`config.mk`:
```
export PLATFORM = asap7
export DESIGN_NAME = hv_wdg_rsp
export DESIGN_NICKNAME = d
export VERILOG_FILES = /design/src/rtl/hv_wdg_rsp.sv
export SDC_FILE = /design/constraint.sdc
export NUM_CORES = 1
export LEC_CHECK = 0
export BUFFER_PORTS_ARGS = -buffer_cell BUFx4_ASAP7_75t_R
export CAP_MARGIN = 5
export CORE_AREA = 1.5 1.5 8.7 8.9
export CORNER = BC
export CTS_CLUSTER_DIAMETER = 8
export CTS_CLUSTER_SIZE = 40
export DETAILED_ROUTE_END_ITERATION = 10
export DIE_AREA = 0 0 10.2 10.4
export PLACE_DENSITY = 0.88
export SLEW_MARGIN = 15
export SYNTH_ARGS = -nofsm -noshare
export SYNTH_HDL_FRONTEND = slang
export SYNTH_SLANG_ARGS = --single-unit
```
`constraint.sdc`:
```
# times in ps, capacitances in fF
create_clock -name i_clk -period 340 [get_ports i_clk]
set_input_delay 17 -clock i_clk [delete_from_list [all_inputs] [get_ports i_clk]]
set_output_delay 17 -clock i_clk [all_outputs]
set_load 1 [all_outputs]
```
`src/rtl/hv_wdg_rsp.sv`:
```
// Purpose : HV-side watchdog responder. Each valid LV watchdog frame causes one
//           response request to the OWT transmitter after RSP_DLY cycles. A timeout
//           flag is raised when no valid frame arrives within the selected window.
// Latency : rx_vld in cycle N -> o_wdg_owt_tx_req high in cycle N+1+RSP_DLY.
//           The request drops in the cycle after the ack.
// Backpr. : o_wdg_owt_tx_req is a level held until i_owt_tx_wdg_ack. Frames that
//           arrive while a response is in flight collapse into one pending response.
//
// Optional feature: define HV_WDG_CRC_ERR_CNT_EN to count consecutive CRC-failed
// frames and raise o_wdg_crc_err. Without the macro, o_wdg_crc_err is tied to 0.
//
// Ports:
//   i_clk, i_rst_n        clock, asynchronous active-low reset
//   i_wdg_en              block enable; 0 clears all state on the next edge
//   i_owt_rx_wdg_vld      pulse: valid LV watchdog frame received
//   i_owt_rx_crc_err      pulse: LV frame received with CRC failure
//   o_wdg_owt_tx_req      response request (level, held until ack)
//   i_owt_tx_wdg_ack      pulse: transmitter accepted the response
//   i_wdgtmo_config       selects the timeout window WDG_TMO_TH0..3
//   o_wdg_timeout_err     sticky timeout flag, cleared by the next valid frame
//   o_wdg_crc_err         sticky CRC-run flag, cleared by the next valid frame
module hv_wdg_rsp #(
  parameter int WDG_CNT_W   = 16,
  parameter int WDG_TMO_TH0 = 256,
  parameter int WDG_TMO_TH1 = 512,
  parameter int WDG_TMO_TH2 = 1024,
  parameter int WDG_TMO_TH3 = 2048,
  parameter int RSP_DLY     = 4,
  parameter int CRC_ERR_TH  = 3
) (
  input  logic       i_clk,
  input  logic       i_rst_n,
  input  logic       i_wdg_en,
  input  logic       i_owt_rx_wdg_vld,
  input  logic       i_owt_rx_crc_err,
  output logic       o_wdg_owt_tx_req,
  input  logic       i_owt_tx_wdg_ack,
  input  logic [1:0] i_wdgtmo_config,
  output logic       o_wdg_timeout_err,
  output logic       o_wdg_crc_err
);

  typedef enum logic [1:0] {
    ST_IDLE = 2'd0,
    ST_DLY  = 2'd1,
    ST_REQ  = 2'd2
  } state_e;

  // Timeout compares against THn-1 so the flag appears in cycle THn after the last clear.
  localparam logic [WDG_CNT_W-1:0] TMO_LIM0 = WDG_CNT_W'(WDG_TMO_TH0 - 1);
  localparam logic [WDG_CNT_W-1:0] TMO_LIM1 = WDG_CNT_W'(WDG_TMO_TH1 - 1);
  localparam logic [WDG_CNT_W-1:0] TMO_LIM2 = WDG_CNT_W'(WDG_TMO_TH2 - 1);
  localparam logic [WDG_CNT_W-1:0] TMO_LIM3 = WDG_CNT_W'(WDG_TMO_TH3 - 1);
  localparam logic [WDG_CNT_W-1:0] DLY_LAST = WDG_CNT_W'((RSP_DLY > 0) ? (RSP_DLY - 1) : 0);
  localparam bit                   NO_DLY   = (RSP_DLY == 0);

  state_e                 state_q, state_d;
  logic [WDG_CNT_W-1:0]   dly_cnt_q, dly_cnt_d;
  logic                   pend_q, pend_d;
  logic                   req_q, req_d;
  logic [WDG_CNT_W-1:0]   tmo_cnt_q, tmo_cnt_d;
  logic                   tmo_err_q, tmo_err_d;
  logic [WDG_CNT_W-1:0]   tmo_lim;
  logic                   tmo_hit;

  always_comb begin
    tmo_lim = TMO_LIM0;
    case (i_wdgtmo_config)
      2'd0: tmo_lim = TMO_LIM0;
      2'd1: tmo_lim = TMO_LIM1;
      2'd2: tmo_lim = TMO_LIM2;
      2'd3: tmo_lim = TMO_LIM3;
      default: tmo_lim = TMO_LIM0;
    endcase
  end

  // >= rather than == so that switching to a shorter window with a count
  // already past it still fires immediately.
  assign tmo_hit = (tmo_cnt_q >= tmo_lim);

  always_comb begin
    state_d   = state_q;
    dly_cnt_d = dly_cnt_q;
    pend_d    = pend_q;
    tmo_cnt_d = tmo_cnt_q;
    tmo_err_d = tmo_err_q;

    case (state_q)
      ST_IDLE: begin
        if (i_owt_rx_wdg_vld) begin
          dly_cnt_d = '0;
          state_d   = NO_DLY ? ST_REQ : ST_DLY;
        end
      end
      ST_DLY: begin
        if (i_owt_rx_wdg_vld) pend_d = 1'b1;
        if (dly_cnt_q == DLY_LAST) state_d = ST_REQ;
        else                       dly_cnt_d = dly_cnt_q + WDG_CNT_W'(1);
      end
      ST_REQ: begin
        if (i_owt_rx_wdg_vld) pend_d = 1'b1;
        if (i_owt_tx_wdg_ack) begin
          // A frame arriving in the ack cycle counts as pending and is
          // consumed by the restart right away.
          if (pend_q || i_owt_rx_wdg_vld) begin
            pend_d    = 1'b0;
            dly_cnt_d = '0;
            state_d   = NO_DLY ? ST_REQ : ST_DLY;
          end else begin
            state_d   = ST_IDLE;
          end
        end
      end
      default: state_d = ST_IDLE;
    endcase

    // Timeout counter holds once the live window is reached.
    if (i_owt_rx_wdg_vld) begin
      tmo_cnt_d = '0;
      tmo_err_d = 1'b0;
    end else if (tmo_hit) begin
      tmo_err_d = 1'b1;
    end else begin
      tmo_cnt_d = tmo_cnt_q + WDG_CNT_W'(1);
    end

    if (!i_wdg_en) begin
      state_d   = ST_IDLE;
      dly_cnt_d = '0;
      pend_d    = 1'b0;
      tmo_cnt_d = '0;
      tmo_err_d = 1'b0;
    end

    req_d = (state_d == ST_REQ);
  end

  always_ff @(posedge i_clk or negedge i_rst_n) begin
    if (!i_rst_n) begin
      state_q   <= ST_IDLE;
      dly_cnt_q <= '0;
      pend_q    <= 1'b0;
      req_q     <= 1'b0;
      tmo_cnt_q <= '0;
      tmo_err_q <= 1'b0;
    end else begin
      state_q   <= state_d;
      dly_cnt_q <= dly_cnt_d;
      pend_q    <= pend_d;
      req_q     <= req_d;
      tmo_cnt_q <= tmo_cnt_d;
      tmo_err_q <= tmo_err_d;
    end
  end

  assign o_wdg_owt_tx_req  = req_q;
  assign o_wdg_timeout_err = tmo_err_q;

`ifdef HV_WDG_CRC_ERR_CNT_EN
  localparam int                    CRC_CNT_W = $clog2(CRC_ERR_TH + 1);
  localparam logic [CRC_CNT_W-1:0]  CRC_MAX   = CRC_CNT_W'(CRC_ERR_TH);
  localparam logic [CRC_CNT_W-1:0]  CRC_LAST  = CRC_CNT_W'(CRC_ERR_TH - 1);

  logic [CRC_CNT_W-1:0] crc_cnt_q, crc_cnt_d;
  logic                 crc_err_q, crc_err_d;

  always_comb begin
    crc_cnt_d = crc_cnt_q;
    crc_err_d = crc_err_q;
    // A valid frame ends the run even if a CRC error is flagged in the same cycle.
    if (i_owt_rx_wdg_vld) begin
      crc_cnt_d = '0;
      crc_err_d = 1'b0;
    end else if (i_owt_rx_crc_err) begin
      if (crc_cnt_q < CRC_MAX)   crc_cnt_d = crc_cnt_q + CRC_CNT_W'(1);
      if (crc_cnt_q >= CRC_LAST) crc_err_d = 1'b1;
    end
    if (!i_wdg_en) begin
      crc_cnt_d = '0;
      crc_err_d = 1'b0;
    end
  end

  always_ff @(posedge i_clk or negedge i_rst_n) begin
    if (!i_rst_n) begin
      crc_cnt_q <= '0;
      crc_err_q <= 1'b0;
    end else begin
      crc_cnt_q <= crc_cnt_d;
      crc_err_q <= crc_err_d;
    end
  end

  assign o_wdg_crc_err = crc_err_q;
`else
  logic crc_unused;
  assign crc_unused    = i_owt_rx_crc_err;
  assign o_wdg_crc_err = 1'b0;
`endif

endmodule
```
======== Yosys cells after proc, flatten, opt, wreduce, memory -nomap -nowiden ========
Index checks and enable logic that the tools add are counted.
storage, ports and cells
  bits in registers ....................... 37
  input port bits ......................... 8
  word-level logic and storage cells ...... 52
operators by class
  add/sub/neg operators ................... 2
  mux-type cells .......................... 24
  equal/unequal tests ..................... 15
  reduce and logical (&&, ||, !) cells .... 4
  $lt $le $gt $ge ......................... 1
operators by type and width
  operator                 count
  $mux W16                 8
  $pmux W16 S4             1
  $pmux W16 S3             1
  $add A16 B1 Y16 const B  2
  $eq A16 B2 Y1 const B    1
  $ge A16 B16 Y1           1
  $ne A3 B3 Y1 const B     5
  $eq A2 B2 Y1 const B     4
  $mux W1                  8
  $mux W2                  4
  $ne A3 B1 Y1 const B     2
  $pmux W2 S3              1
  $reduce_and A5 Y1        1
  $eq A2 B1 Y1 const B     2
  $logic_not A2 Y1         2
  $ne A4 B1 Y1 const B     1
  $pmux W1 S2              1
  $logic_or A1 B1 Y1       1

======== Logic depth before layout (Yosys ltp) ========
Gate-level depths: netlist (run 1).
  word-level depth ........................ 6
  gate-level depth with buffers ........... 9
  mapped depth without buffers ............ 6

======== Worst setup path before layout (run 1) ========
No wires, ideal clock.
  kind .................................... register -> register
  from .................................... register tmo_cnt_q[0]
  to ...................................... register tmo_cnt_q[0]
  library setup time ...................... 14.6 ps
  arrival ................................. 223.7 ps
  clock period less this slack ............ 238.3 ps
  buffers on the path ..................... 1
  path slack .............................. 101.7 ps
  stages on the path, launching flop included .. 8
  cells stage by stage .................... DFFASRHQNx1 > OR4x1 > OR5x1 > AO21x1 > OA21x2 > BUFx4f > XNOR2x2 > AND2x2
between the ends
  word-level cells in the longest chain between the ends .. 4
  elaborated cells between the ends (all ways) .. 6
  classes of those cells .................. add/sub: 1; order compare: 1; eq/ne: 1; mux: 3
ends and longest elaborated chain
  item                      line  RTL
  start: declaration        61    logic [WDG_CNT_W-1:0] tmo_cnt_q, tmo_cnt_d;
  start signal: assignment  151   tmo_cnt_q <= tmo_cnt_d;
  $add A16 B1 Y16           124   tmo_cnt_d = tmo_cnt_q + WDG_CNT_W'(1);
  $mux W16                  121   end else if (tmo_hit) begin
  $mux W16                  118   if (i_owt_rx_wdg_vld) begin
  $mux W16                  127   if (!i_wdg_en) begin
Parallel ways exist; a longest one is shown, timed or not. The select of a mux whose other input is x is not followed.
A chain may end at the register's enable or synchronous reset.

======== Final worst setup path (run 1) ========
  from .................................... register dly_cnt_q[0]
  to ...................................... register dly_cnt_q[15]
between the ends
  word-level cells in the longest chain between the ends .. 4
  elaborated cells between the ends (all ways) .. 7
  classes of those cells .................. add/sub: 1; eq/ne: 2; mux: 3; reduce/logical: 1
ends and longest elaborated chain
  item                      line  RTL
  start: declaration        58    logic [WDG_CNT_W-1:0] dly_cnt_q, dly_cnt_d;
  start signal: assignment  148   dly_cnt_q <= dly_cnt_d;
  $add A16 B1 Y16           98    else dly_cnt_d = dly_cnt_q + WDG_CNT_W'(1);
  $mux W16                  97    if (dly_cnt_q == DLY_LAST) state_d = ST_REQ;
  $pmux W16 S3              88    case (state_q)
  $mux W16                  127
Parallel ways exist; a longest one is shown, timed or not. The select of a mux whose other input is x is not followed.

==> impl_metrics.csv, run 1 <==
group,metric,value,unit
worst_setup_path,worst-r2r-cell-count,6,
timing,report.final.slew_viol_count,0,
floorplanning,row_count,26,
power,swShare,38.9,%
finish,n_antenna_cell,0,
global_routing,first_global_vias,1914,
floorplanning,pin_count,11,
floorplanning,fp.dieArea,106,um2
finish,stdcell_area,34.2,um2
floorplanning,die_h,10.4,um
detailed_routing,dr.pass1.iters,3,
power,p_sw,106,uW
finish,regArea,13.6,um2
timing,finalSetupViolCount,0,
synth,yosys.cell_types.count,30,
timing,setup_ws,79.8,ps
synth,ys_async_sr_fraction,100,%
clocking,clkSlewWorstSetupHoldPaths,26,ps
floorplanning,core,50.4,um2
timing,period_share,76.5,%
power,pwr-share-clk,37.6,%
detailed_routing,wl,503,um
worst_setup_path,r2r_start,"dly_cnt_q[0]$_DFFE_PN0P_",
synth,synth_cells,214,
power,p_per_area,7960,mW/mm2
detailed_routing,wl_per_cell,1.61,um
clocking,clockRootBuffer,"BUFx2",
clocking,tritoncts,"done",
worst_setup_path,cp-endpoint,"dly_cnt_q[15]$_DFFE_PN0P_",
timing,rsz0062_at_grt,"false",
synth,yosysTopAreaCell,"DFFASRHQNx1",
finish,stdcell_count,312,
placed_design,globalplace.congestion,0.522,
synth,synth_area_per_cell,0.141,um2
placed_design,post-place-ws,87.5,ps
synth,ys.flop_type,"DFFASRHQNx1",
finish,syn2layout_area_growth,13.6,%
placed_design,port_buffers,8,
synth,yosys_register_bits,36,
worst_setup_path,cp_data_required_time,368,ps
synth,synth_warnings,1,
run,cap_violations,0,
finish,multiInputGateArea,14.3,um2
synth,synth_most_common_cell,"DFFASRHQNx1",
synth,syn_area,30.1,um2
finish,nNetsFinal,267,
clocking,clk_path_buf_depth,2,
worst_setup_path,end_kind,"flop",
global_routing,grt_pass1_wl,864,um
worst_setup_path,path_max_fanout,9,
global_routing,grt_usage,6.15,%
worst_setup_path,worstSetupPathType,"reg -> reg",
power,pwr-share-seq,41.3,%
detailed_routing,drt_iter0_markers,62,
timing,fin_worst_skew,4.82,ps
timing,hold_viol,0,
timing,period_minus_slack,260,ps
worst_setup_path,path_cells,"OR5x1, OR5x1, OR3x1, OR2x2, OAI21x1, OA21x2",
timing,setup-tns-final,0,ps
clocking,cts_made_buffers,5,
synth,netlist_top_cells_count,"DFFASRHQNx1 (36), INVx1 (27), AO21x1 (26), OA21x2 (16), NOR2x1 (12)",
placed_design,dp_cells,299,
worst_setup_path,crit_start,"dly_cnt_q[0]$_DFFE_PN0P_",
worst_setup_path,cp.arrival,288,ps
synth,yosysTopAreaCellShare,45.3,%
floorplanning,start_util,59.8,%
min_path,worstHoldPathType,"in -> reg",
synth,ys_top_cells_by_area,"DFFASRHQNx1 (45%), AO21x1 (7.5%), OA21x2 (5.4%)",
timing,fmax,3840,MHz
detailed_routing,viasPerCell,6.87,
worst_setup_path,regToRegSetupSlack,80,ps
power,internal-power,167,uW
clocking,clock_sinks,36,
detailed_routing,drc_errors,0,
global_routing,gr-total-overflow,0,
timing,timing.slew.headroom,68.5,%
power,combPwrFrac,21.1,%
clocking,clock_latency,41,ps
power,leakage,15.5,nW
placed_design,hpwl,345,um
detailed_routing,ant_nets,0,
finish,drive_gt1_share,20.8,%
detailed_routing,num_vias,2144,
clocking,htreeDepth,2,
finish,num-fill-cells,258,
worst_setup_path,r2r_end,"dly_cnt_q[15]$_DFFE_PN0P_",
global_routing,grt_max_degree,33,
worst_setup_path,critPathSlowestCell,"DFFASRHQNx1",
placed_design,place_area,33.1,um2
synth,ys_seq_area_share,45.3,%
timing,hold_slack,4.03,ps
status,status,"completed",
floorplanning,fp.dieW,10.2,um
worst_setup_path,max_stage_delay,65,ps
power,peakVddDrop,2.53,mV
worst_setup_path,crit_path_start_kind,"flop",
worst_setup_path,crit_top_cell,"OR5x1",
timing,worstMarginPinSlew,101,ps
==> layout make-up <==
class                      instances  area share [%]
multi-input combinational        139            41.9
clock buffer                       6            1.75
tie                               37            4.73
inverter                          27            3.45
clock inverter                     2           0.468
sequential                        36            39.8
timing repair buffer              13            3.45
tap                               52            4.43
==> layout by cell type (no fill, tap or decap), drive strengths merged <==
master,Yosys,routed
AOI221,1,1
INV,27,29
XNOR2,1,1
AO22,2,2
OR4,7,7
OA21,16,16
AND2,7,7
NAND2,7,7
DFFASRHQN,36,36
BUF,10,19
AO31,1,1
OAI21,10,10
AND5,2,2
NOR2,12,12
OR5,3,3
OR3,11,11
AO221,1,1
AOI21,2,2
AND3,8,8
AND4,7,7
TIELO,1,1
AOI211,6,6
OA211,6,6
TIEHI,1,36
AO21,26,26
OR2,2,2
NOR3,1,1
==> per-layer routing <==
layer | vias to the layer above | routed length [um] | global-route usage (%)
M3 | 148 | 250 | 11.6
M6 | 0 | 0 | 0
M1 | 808 | - | -
M2 | 1179 | 187 | 15.3
M5 | 0 | 7 | 1.51
M4 | 9 | 58 | 1.72
M7 | - | 0 | 0
==> sequential cells by signal (all words and copies together) (netlist names) <==
register,cells
dly_cnt_q,16
tmo_cnt_q,16
o_wdg_owt_tx_req,1
o_wdg_timeout_err,1
pend_q,1
state_q,1
==> worst min path at each step <==
stage,from,to,slack [ps],cells past startpoint
floorplan,i_rst_n,dly_cnt_q[0]$_DFFE_PN0P_,0.1,0
global placement,i_rst_n,dly_cnt_q[10]$_DFFE_PN0P_,30,1
detailed placement,i_rst_n,dly_cnt_q[10]$_DFFE_PN0P_,31,1
CTS,i_owt_tx_wdg_ack,pend_q$_DFFE_PN0P_,4,3
global route,i_owt_tx_wdg_ack,pend_q$_DFFE_PN0P_,2,3
finish,i_owt_tx_wdg_ack,pend_q$_DFFE_PN0P_,4,3
==> stage by stage <==
| stage | total power, mW | utilization (%) |
|---|---|---|
| global route | 0.281 | 67.9 |
| floorplan | 0.167 | - |
| detailed placement | 0.171 | 65.7 |
| finish | 0.273 | 67.9 |
| global placement | 0.170 | 65.7 |
| CTS | 0.272 | 67.9 |
==> timing repair <==
| item | 4_1_cts | 5_1_grt |
|---|---|---|
| setup buffers | 0 | 0 |
| hold endpoints to repair | 37 | 0 |
| resized for setup | 0 | 0 |
| hold buffers | 5 | 0 |
==> kinds of logic (layout without fill, tap and decap cells) <==
family	Yosys count	after routing	share of synthesized area [%]
flip-flops	36	36	45.3
AND/OR/NAND/NOR	67	67	20.9
AO/OA/AOI/OAI	71	71	26.2
buffers and inverters	37	48	6.82
XOR/XNOR	1	1	0.532
other	2	37	0.290
==> critical path: cells and delay by family (launching register included) <==
kind,cells,cell delay (ps)
flip-flops,1,65
AO/OA/AOI/OAI,2,26
AND/OR/NAND/NOR,4,155
==> power by group through the flow <==
stage	clock [mW]	sequential, mW	combinational, mW
finish	0.103	0.113	0.0574
floorplan	0	0.110	0.0568
detailed placement	0	0.116	0.0553
global route	0.108	0.114	0.0599
CTS	0.103	0.112	0.0571
global placement	0	0.115	0.0547
Power figures use the tool's default switching activity.
==> run 2: changes to the inputs <==
ABC_AREA = 1   (was not set)
CORE_AREA = 1.5 1.5 9.7 9.9   (was 1.5 1.5 8.7 8.9)
DIE_AREA = 0 0 11.2 11.4   (was 0 0 10.2 10.4)
PLACE_DENSITY = 0.87   (was 0.88)
clock period = 260 ps   (was 340 ps; I/O delays follow)
==> run 2 against run 1 <==
First-iteration DRC count grew 16%. Area after synthesis rose by 28%. Final cell count increased by 28%. Via count up 15%. Core utilization decreased by 2.5 points. Count of clock-buffer cells in the layout grew 1. Synthesized cell count increased by 36%. Routed wire length grew 15%. Largest cell class unchanged. Largest power group is now clock. Highest routed layer unchanged.
==> impl_metrics.csv, run 2 <==
group,metric,value,unit
status,status,"completed",
placed_design,globalplace.congestion,0.533,
worst_setup_path,cp.arrival,247,ps
synth,synth_area_per_cell,0.133,um2
placed_design,hpwl,421,um
worst_setup_path,path_cells,"INVx1, AND3x4, INVx2, OAI21x1, NOR2x2, OAI21x1",
power,p_per_area,7100,mW/mm2
global_routing,grt_max_degree,37,
synth,ys_seq_area_share,35.3,%
power,peakVddDrop,3.33,mV
detailed_routing,dr.pass1.iters,2,
finish,final_cell_mix,"INVx1 (44), NAND2x1 (44), DFFASRHQNx1 (36), TIEHIx1 (36), OAI21x1 (31)",
timing,worstMarginPinSlew,119,ps
floorplanning,fp.dieArea,128,um2
floorplanning,fp.dieW,11.2,um
synth,yosys_register_bits,36,
worst_setup_path,critPathSlowestCell,"DFFASRHQNx1",
worst_setup_path,worstSetupPathType,"reg -> reg",
timing,report.final.slew_viol_count,0,
clocking,clk_path_buf_depth,2,
clocking,clock_sinks,36,
floorplanning,core,66.0,um2
detailed_routing,m2_length,212,um
synth,syn_area,38.7,um2
clocking,clockRootBuffer,"BUFx2",
synth,netlist_top_cells_count,"INVx1 (44), NAND2x1 (44), DFFASRHQNx1 (36), OAI21x1 (31), NOR2x1 (23)",
clocking,clock_latency,39,ps
synth,ys_top_cells_by_area,"DFFASRHQNx1 (35%), NAND2x1 (10%), OAI21x1 (9.4%)",
finish,regArea,13.6,um2
synth,yosys.cell_types.count,33,
global_routing,first_global_vias,2296,
timing,finalSetupViolCount,0,
clocking,htreeDepth,2,
synth,synth_fa_ha_area_share,0,%
synth,yosysTopAreaCellShare,35.3,%
detailed_routing,drc_errors,0,
synth,synth-xor-area-share,2.49,%
timing,timing.slew.headroom,62.9,%
global_routing,gr-total-overflow,0,
timing,setup-tns-final,0,ps
detailed_routing,wl,577,um
floorplanning,row_count,30,
synth,synth_comb_area_leader,"simple AND/OR/NAND/NOR gates",
finish,n_antenna_cell,0,
global_routing,grt_pass1_wl,1010,um
finish,nNetsFinal,346,
worst_setup_path,crit_top_cell,"OAI21x1",
timing,fmax,4470,MHz
synth,synth_cells,291,
synth,yosysTopAreaCell,"DFFASRHQNx1",
detailed_routing,ant_nets,0,
finish,syn2layout_area_growth,11.9,%
min_path,worstHoldPathType,"in -> reg",
placed_design,port_buffers,8,
timing,hold_viol,0,
timing,period_share,86.0,%
worst_setup_path,crit_path_start_kind,"flop",
floorplanning,start_util,58.5,%
timing,fin_worst_skew,4.08,ps
finish,multiInputGateArea,21.6,um2
synth,synth_warnings,1,
worst_setup_path,path_max_fanout,12,
clocking,cts_resized,0,
detailed_routing,wl_m4,36,um
clocking,clkSlewWorstSetupHoldPaths,25,ps
finish,num-fill-cells,356,
detailed_routing,m3_wirelength,317,um
clocking,cts_made_buffers,5,
finish,reg_top3,"dly_cnt_q: 16 flops, tmo_cnt_q: 16 flops",
power,leakage,20.4,nW
synth,synthSimpleGateAreaFrac,36.1,%
synth,ys.flop_type,"DFFASRHQNx1",
floorplanning,die_h,11.4,um
detailed_routing,wl_per_cell,1.45,um
worst_setup_path,max_stage_delay,55,ps
finish,drive_gt1_share,18.0,%
floorplanning,pin_count,11,
clocking,tritoncts,"done",
timing,rsz0062_at_grt,"false",
timing,period_minus_slack,223,ps
detailed_routing,num_vias,2468,
run,cap_violations,0,
synth,ys_async_sr_fraction,100,%
power,total_power,307,uW
worst_setup_path,end_kind,"flop",
synth,synth_compound_area_share,17.4,%
worst_setup_path,cp_data_required_time,284,ps
global_routing,grt_usage,5.77,%
detailed_routing,drt_iter0_markers,72,
detailed_routing,viasPerCell,6.19,
==> run 2: changes by cell type in the layout (fill, tap and decap cells not counted), sizes merged, moves of 9 or more <==
cell	before	now
AOI21	2	14
NOR2	12	27
NAND2	7	47
INV	29	49
OA21	16	3
OR3	11	2
AO21	26	7
NAND3	0	22
OAI21	10	31
==> run 2: power by group <==
| part | internal [mW] | switching, mW | total [mW] | leakage [nW] |
|---|---|---|---|---|
| Combinational | 0.0164 | 0.0363 | 0.0528 | 16.3 |
| Clock | 0.0588 | 0.0706 | 0.129 | 0.538 |
| Sequential | 0.120 | 0.00450 | 0.125 | 3.62 |
| Total | 0.196 | 0.111 | 0.307 | 20.4 |
==> run 2: worst paths after layout <==
| kind | startpoint | end | slack (ps) | depth (start not counted) |
|---|---|---|---|---|
| worst max-delay path | state_q[0]$_DFF_PN0_ | dly_cnt_q[5]$_DFFE_PN0P_ | 37 | 6 |
| worst min-delay path | i_wdg_en | tmo_cnt_q[14]$_DFFE_PN0P_ | 8 | 3 |
| worst max register to register | state_q[0]$_DFF_PN0_ | dly_cnt_q[5]$_DFFE_PN0P_ | 37 | 6 |
| worst min register to register | dly_cnt_q[2]$_DFFE_PN0P_ | dly_cnt_q[2]$_DFFE_PN0P_ | 43 | 1 |
| max in group asynchronous | i_rst_n | tmo_cnt_q[15]$_DFFE_PN0P_ | 215 | 3 |
| min in group asynchronous | i_rst_n | tmo_cnt_q[5]$_DFFE_PN0P_ | 20 | 3 |
==> run 2: worst max-delay path: cells and delay by family (launching register included) <==
kind            cells  cell delay, ps
compound gates      2              46
buf+inv             2              33
simple gates        2              71
flops               1              55
==> run 2: repair_timing <==
item	in CTS	in global routing
hold buffers	8	0
hold endpoints to repair	43	0
setup buffers	0	0
==> run 2: stage by stage <==
step                hold slack (ps)  utilization [%]  cell area (um2)  setup slack [ps]  cells
CTS                            7.07             65.5             43.2              38.9    399
global route                   6.69             65.5             43.2              27.8    399
finish                         8.13             65.5             43.2              36.5    399
global placement               27.5             63.5             41.9              46.5    383
detailed placement             27.2             63.5             41.9              44.5    383
floorplan                     -3.90                -             40.2              68.0    326
==> run 2: area by class of cell <==
type	instances	share of cell area, %
Clock buffer	7	1.55
Clock inverter	1	0.169
Inverter	48	4.99
Multi-Input combinational cell	192	50.0
Sequential cell	36	31.6
Tap cell	60	4.05
Tie cell	37	3.74
Timing Repair Buffer	18	3.91
==> run 2: cell families after synthesis <==
family	Yosys count
XOR/XNOR	6
other	2
flip-flops	36
AO/OA/AOI/OAI	59
buffers and inverters	61
AND/OR/NAND/NOR	127
==> run 2: routing by layer <==
metal  share of wire [%]  GRT usage, %  vias up
M1                     -             -      975
M2                    37          12.6     1394
M3                    55          12.5       86
M4                   6.2          1.36       13
M5                   1.7          1.33        0
M6                     0             0        0
M7                     0             0        -
==> run 3: changes to the inputs <==
==> constraint.sdc (replaced) <==
# times in ps, capacitances in fF
create_clock -name i_clk -period 260 [get_ports i_clk]
set_input_delay 26 -clock i_clk [delete_from_list [all_inputs] [get_ports i_clk]]
set_output_delay 26 -clock i_clk [all_outputs]
set_load 1 [all_outputs]
==> run 3 against run 2 <==
Via count decreased by 3.0%. Die area unchanged. Cell area decreased by 1.0%. Power about the same. Final cell count decreased by 1.5%. Non-clock buffer count decreased by 6. Count of clock-buffer cells in the layout unchanged. Critical path type unchanged. Critical endpoint is now dly_cnt_q[3]$_DFFE_PN0P_. Largest cell class unchanged.
==> impl_metrics.csv, run 3 (synthesized netlist as in run 2, its figures left out) <==
group,metric,value,unit
timing,fin_worst_skew,4.32,ps
clocking,tritoncts,"done",
global_routing,first_global_vias,2291,
timing,period_minus_slack,220,ps
global_routing,grt_max_degree,37,
clocking,clkSlewWorstSetupHoldPaths,25,ps
clocking,clk_path_buf_depth,2,
placed_design,dp_cells,383,
timing,hold_viol,0,
detailed_routing,dr.pass1.iters,2,
placed_design,globalplace.congestion,0.536,
worst_setup_path,cp_top_family,"simple AND/OR/NAND/NOR gates",
floorplanning,fp.dieArea,128,um2
min_path,worstHoldPathType,"in -> async",
floorplanning,fp.dieW,11.2,um
worst_setup_path,crit_top_cell,"OAI21x1",
worst_setup_path,critPathSlowestCell,"DFFASRHQNx1",
worst_setup_path,path_cells,"INVx1, AND3x4, INVx2, OAI21x1, NOR2x2, OAI21x1",
detailed_routing,viasPerCell,6.09,
power,leakage,20.1,nW
finish,post-route-util,64.8,%
worst_setup_path,cp_data_required_time,284,ps
finish,nNetsFinal,340,
placed_design,hpwl,410,um
global_routing,gr-total-overflow,0,
detailed_routing,ant_nets,0,
floorplanning,row_count,30,
worst_setup_path,path_max_fanout,12,
worst_setup_path,path_buf_inv,2,
detailed_routing,num_vias,2395,
worst_setup_path,end_kind,"flop",
worst_setup_path,worst-r2r-cell-count,6,
global_routing,m2_usage,12.1,%
detailed_routing,drc_errors,0,
power,combPwrFrac,16.3,%
clocking,clockRootBuffer,"BUFx2",
timing,timing.slew.headroom,74.3,%
global_routing,grt_pass1_wl,965,um
status,status,"completed",
power,swShare,36.8,%
floorplanning,start_util,58.5,%
floorplanning,core,66.0,um2
finish,drive_gt1_share,16.5,%
finish,syn2layout_area_growth,10.7,%
finish,regArea,13.6,um2
detailed_routing,wl_per_cell,1.38,um
floorplanning,pin_count,11,
timing,setup-tns-final,0,ps
clocking,htreeDepth,2,
finish,stdcell_count,393,
worst_setup_path,cp.arrival,245,ps
worst_setup_path,worstSetupPathType,"reg -> reg",
worst_setup_path,max_stage_delay,55,ps
timing,fmax,4540,MHz
finish,multiInputGateArea,21.6,um2
clocking,clock_sinks,36,
detailed_routing,wl,544,um
clocking,cts_resized,0,
power,pwr-share-clk,43.0,%
worst_setup_path,crit_path_start_kind,"flop",
clocking,clock_latency,39,ps
timing,rsz0062_at_grt,"false",
timing,finalSetupViolCount,0,
floorplanning,die_h,11.4,um
power,p_sw,113,uW
detailed_routing,drt_iter0_markers,100,
power,p_per_area,7170,mW/mm2
global_routing,grtUsagem4,1.42,%
power,pwr-share-seq,40.7,%
timing,period_share,84.7,%
finish,num-fill-cells,345,
finish,final_cell_mix,"INVx1 (44), NAND2x1 (44), DFFASRHQNx1 (36), TIEHIx1 (36), OAI21x1 (31)",
global_routing,m3_usage,11.7,%
timing,worstMarginPinSlew,82.1,ps
finish,n_antenna_cell,0,
power,internal-power,194,uW
clocking,cts_made_buffers,5,
worst_setup_path,path_depth,6,
global_routing,busiest_layer,"M2",
run,cap_violations,0,
power,peakVddDrop,2.02,mV
timing,hold_slack,6.01,ps
global_routing,grt_usage,5.53,%
timing,report.final.slew_viol_count,0,
finish,reg_top3,"dly_cnt_q: 16 flops, tmo_cnt_q: 16 flops",
placed_design,port_buffers,8,
## run 3: power groups by stage
stage          sequential (mW)  combinational [mW]  clock (mW)
2_1_floorplan            0.128              0.0413           0
3_3_place_gp             0.129              0.0489           0
3_5_place_dp             0.129              0.0492           0
4_1_cts                  0.125              0.0499       0.133
5_1_grt                  0.125              0.0528       0.139
6_report                 0.125              0.0500       0.132
## run 3: layout make-up
class                      instances  share of cell area [%]
tie                               37                    3.78
sequential                        36                    31.9
inverter                          48                    5.04
clock buffer                       7                    1.57
timing repair buffer              12                    2.93
multi-input combinational        192                    50.5
clock inverter                     1                   0.170
tap                               60                    4.09
## run 3: timing repair
action,in CTS,in global routing
hold endpoints to repair,37,0
setup buffers,0,0
endpoints found under the setup margin,0,0
hold buffers,2,0
## run 3: worst paths after layout
check	from	endpoint	slack [ps]
min in group i_clk	i_wdg_en	tmo_cnt_q[15]$_DFFE_PN0P_	9
worst min register to register	dly_cnt_q[2]$_DFFE_PN0P_	dly_cnt_q[2]$_DFFE_PN0P_	44
max in group asynchronous	i_rst_n	dly_cnt_q[5]$_DFFE_PN0P_	231
worst max register to register	state_q[0]$_DFF_PN0_	dly_cnt_q[3]$_DFFE_PN0P_	40
worst min-delay path	i_rst_n	tmo_cnt_q[4]$_DFFE_PN0P_	6
worst max-delay path	state_q[0]$_DFF_PN0_	dly_cnt_q[3]$_DFFE_PN0P_	40
## run 3: per-layer routing
metal	part of all wire, %	wire length [um]
M6	0	0
M7	0	0
M5	2.2	12
M3	53	290
M4	5.7	31
M2	38	209
## run 3: worst reg2reg max path, delay by kind of cell, from the launching register on
family,cells,stage delay (ps)
AND/OR/NAND/NOR,2,70
buffers and inverters,2,35
flip-flops,1,55
AO/OA/AOI/OAI,2,47
## run 3: stage by stage
step | total power [mW] | cell area [um2] | setup WS, ps
floorplan | 0.170 | 40.2 | 68.0
global placement | 0.178 | 41.9 | 46.2
detailed placement | 0.178 | 41.9 | 44.1
CTS | 0.307 | 42.8 | 40.0
global route | 0.317 | 42.8 | 31.9
finish | 0.307 | 42.8 | 39.7
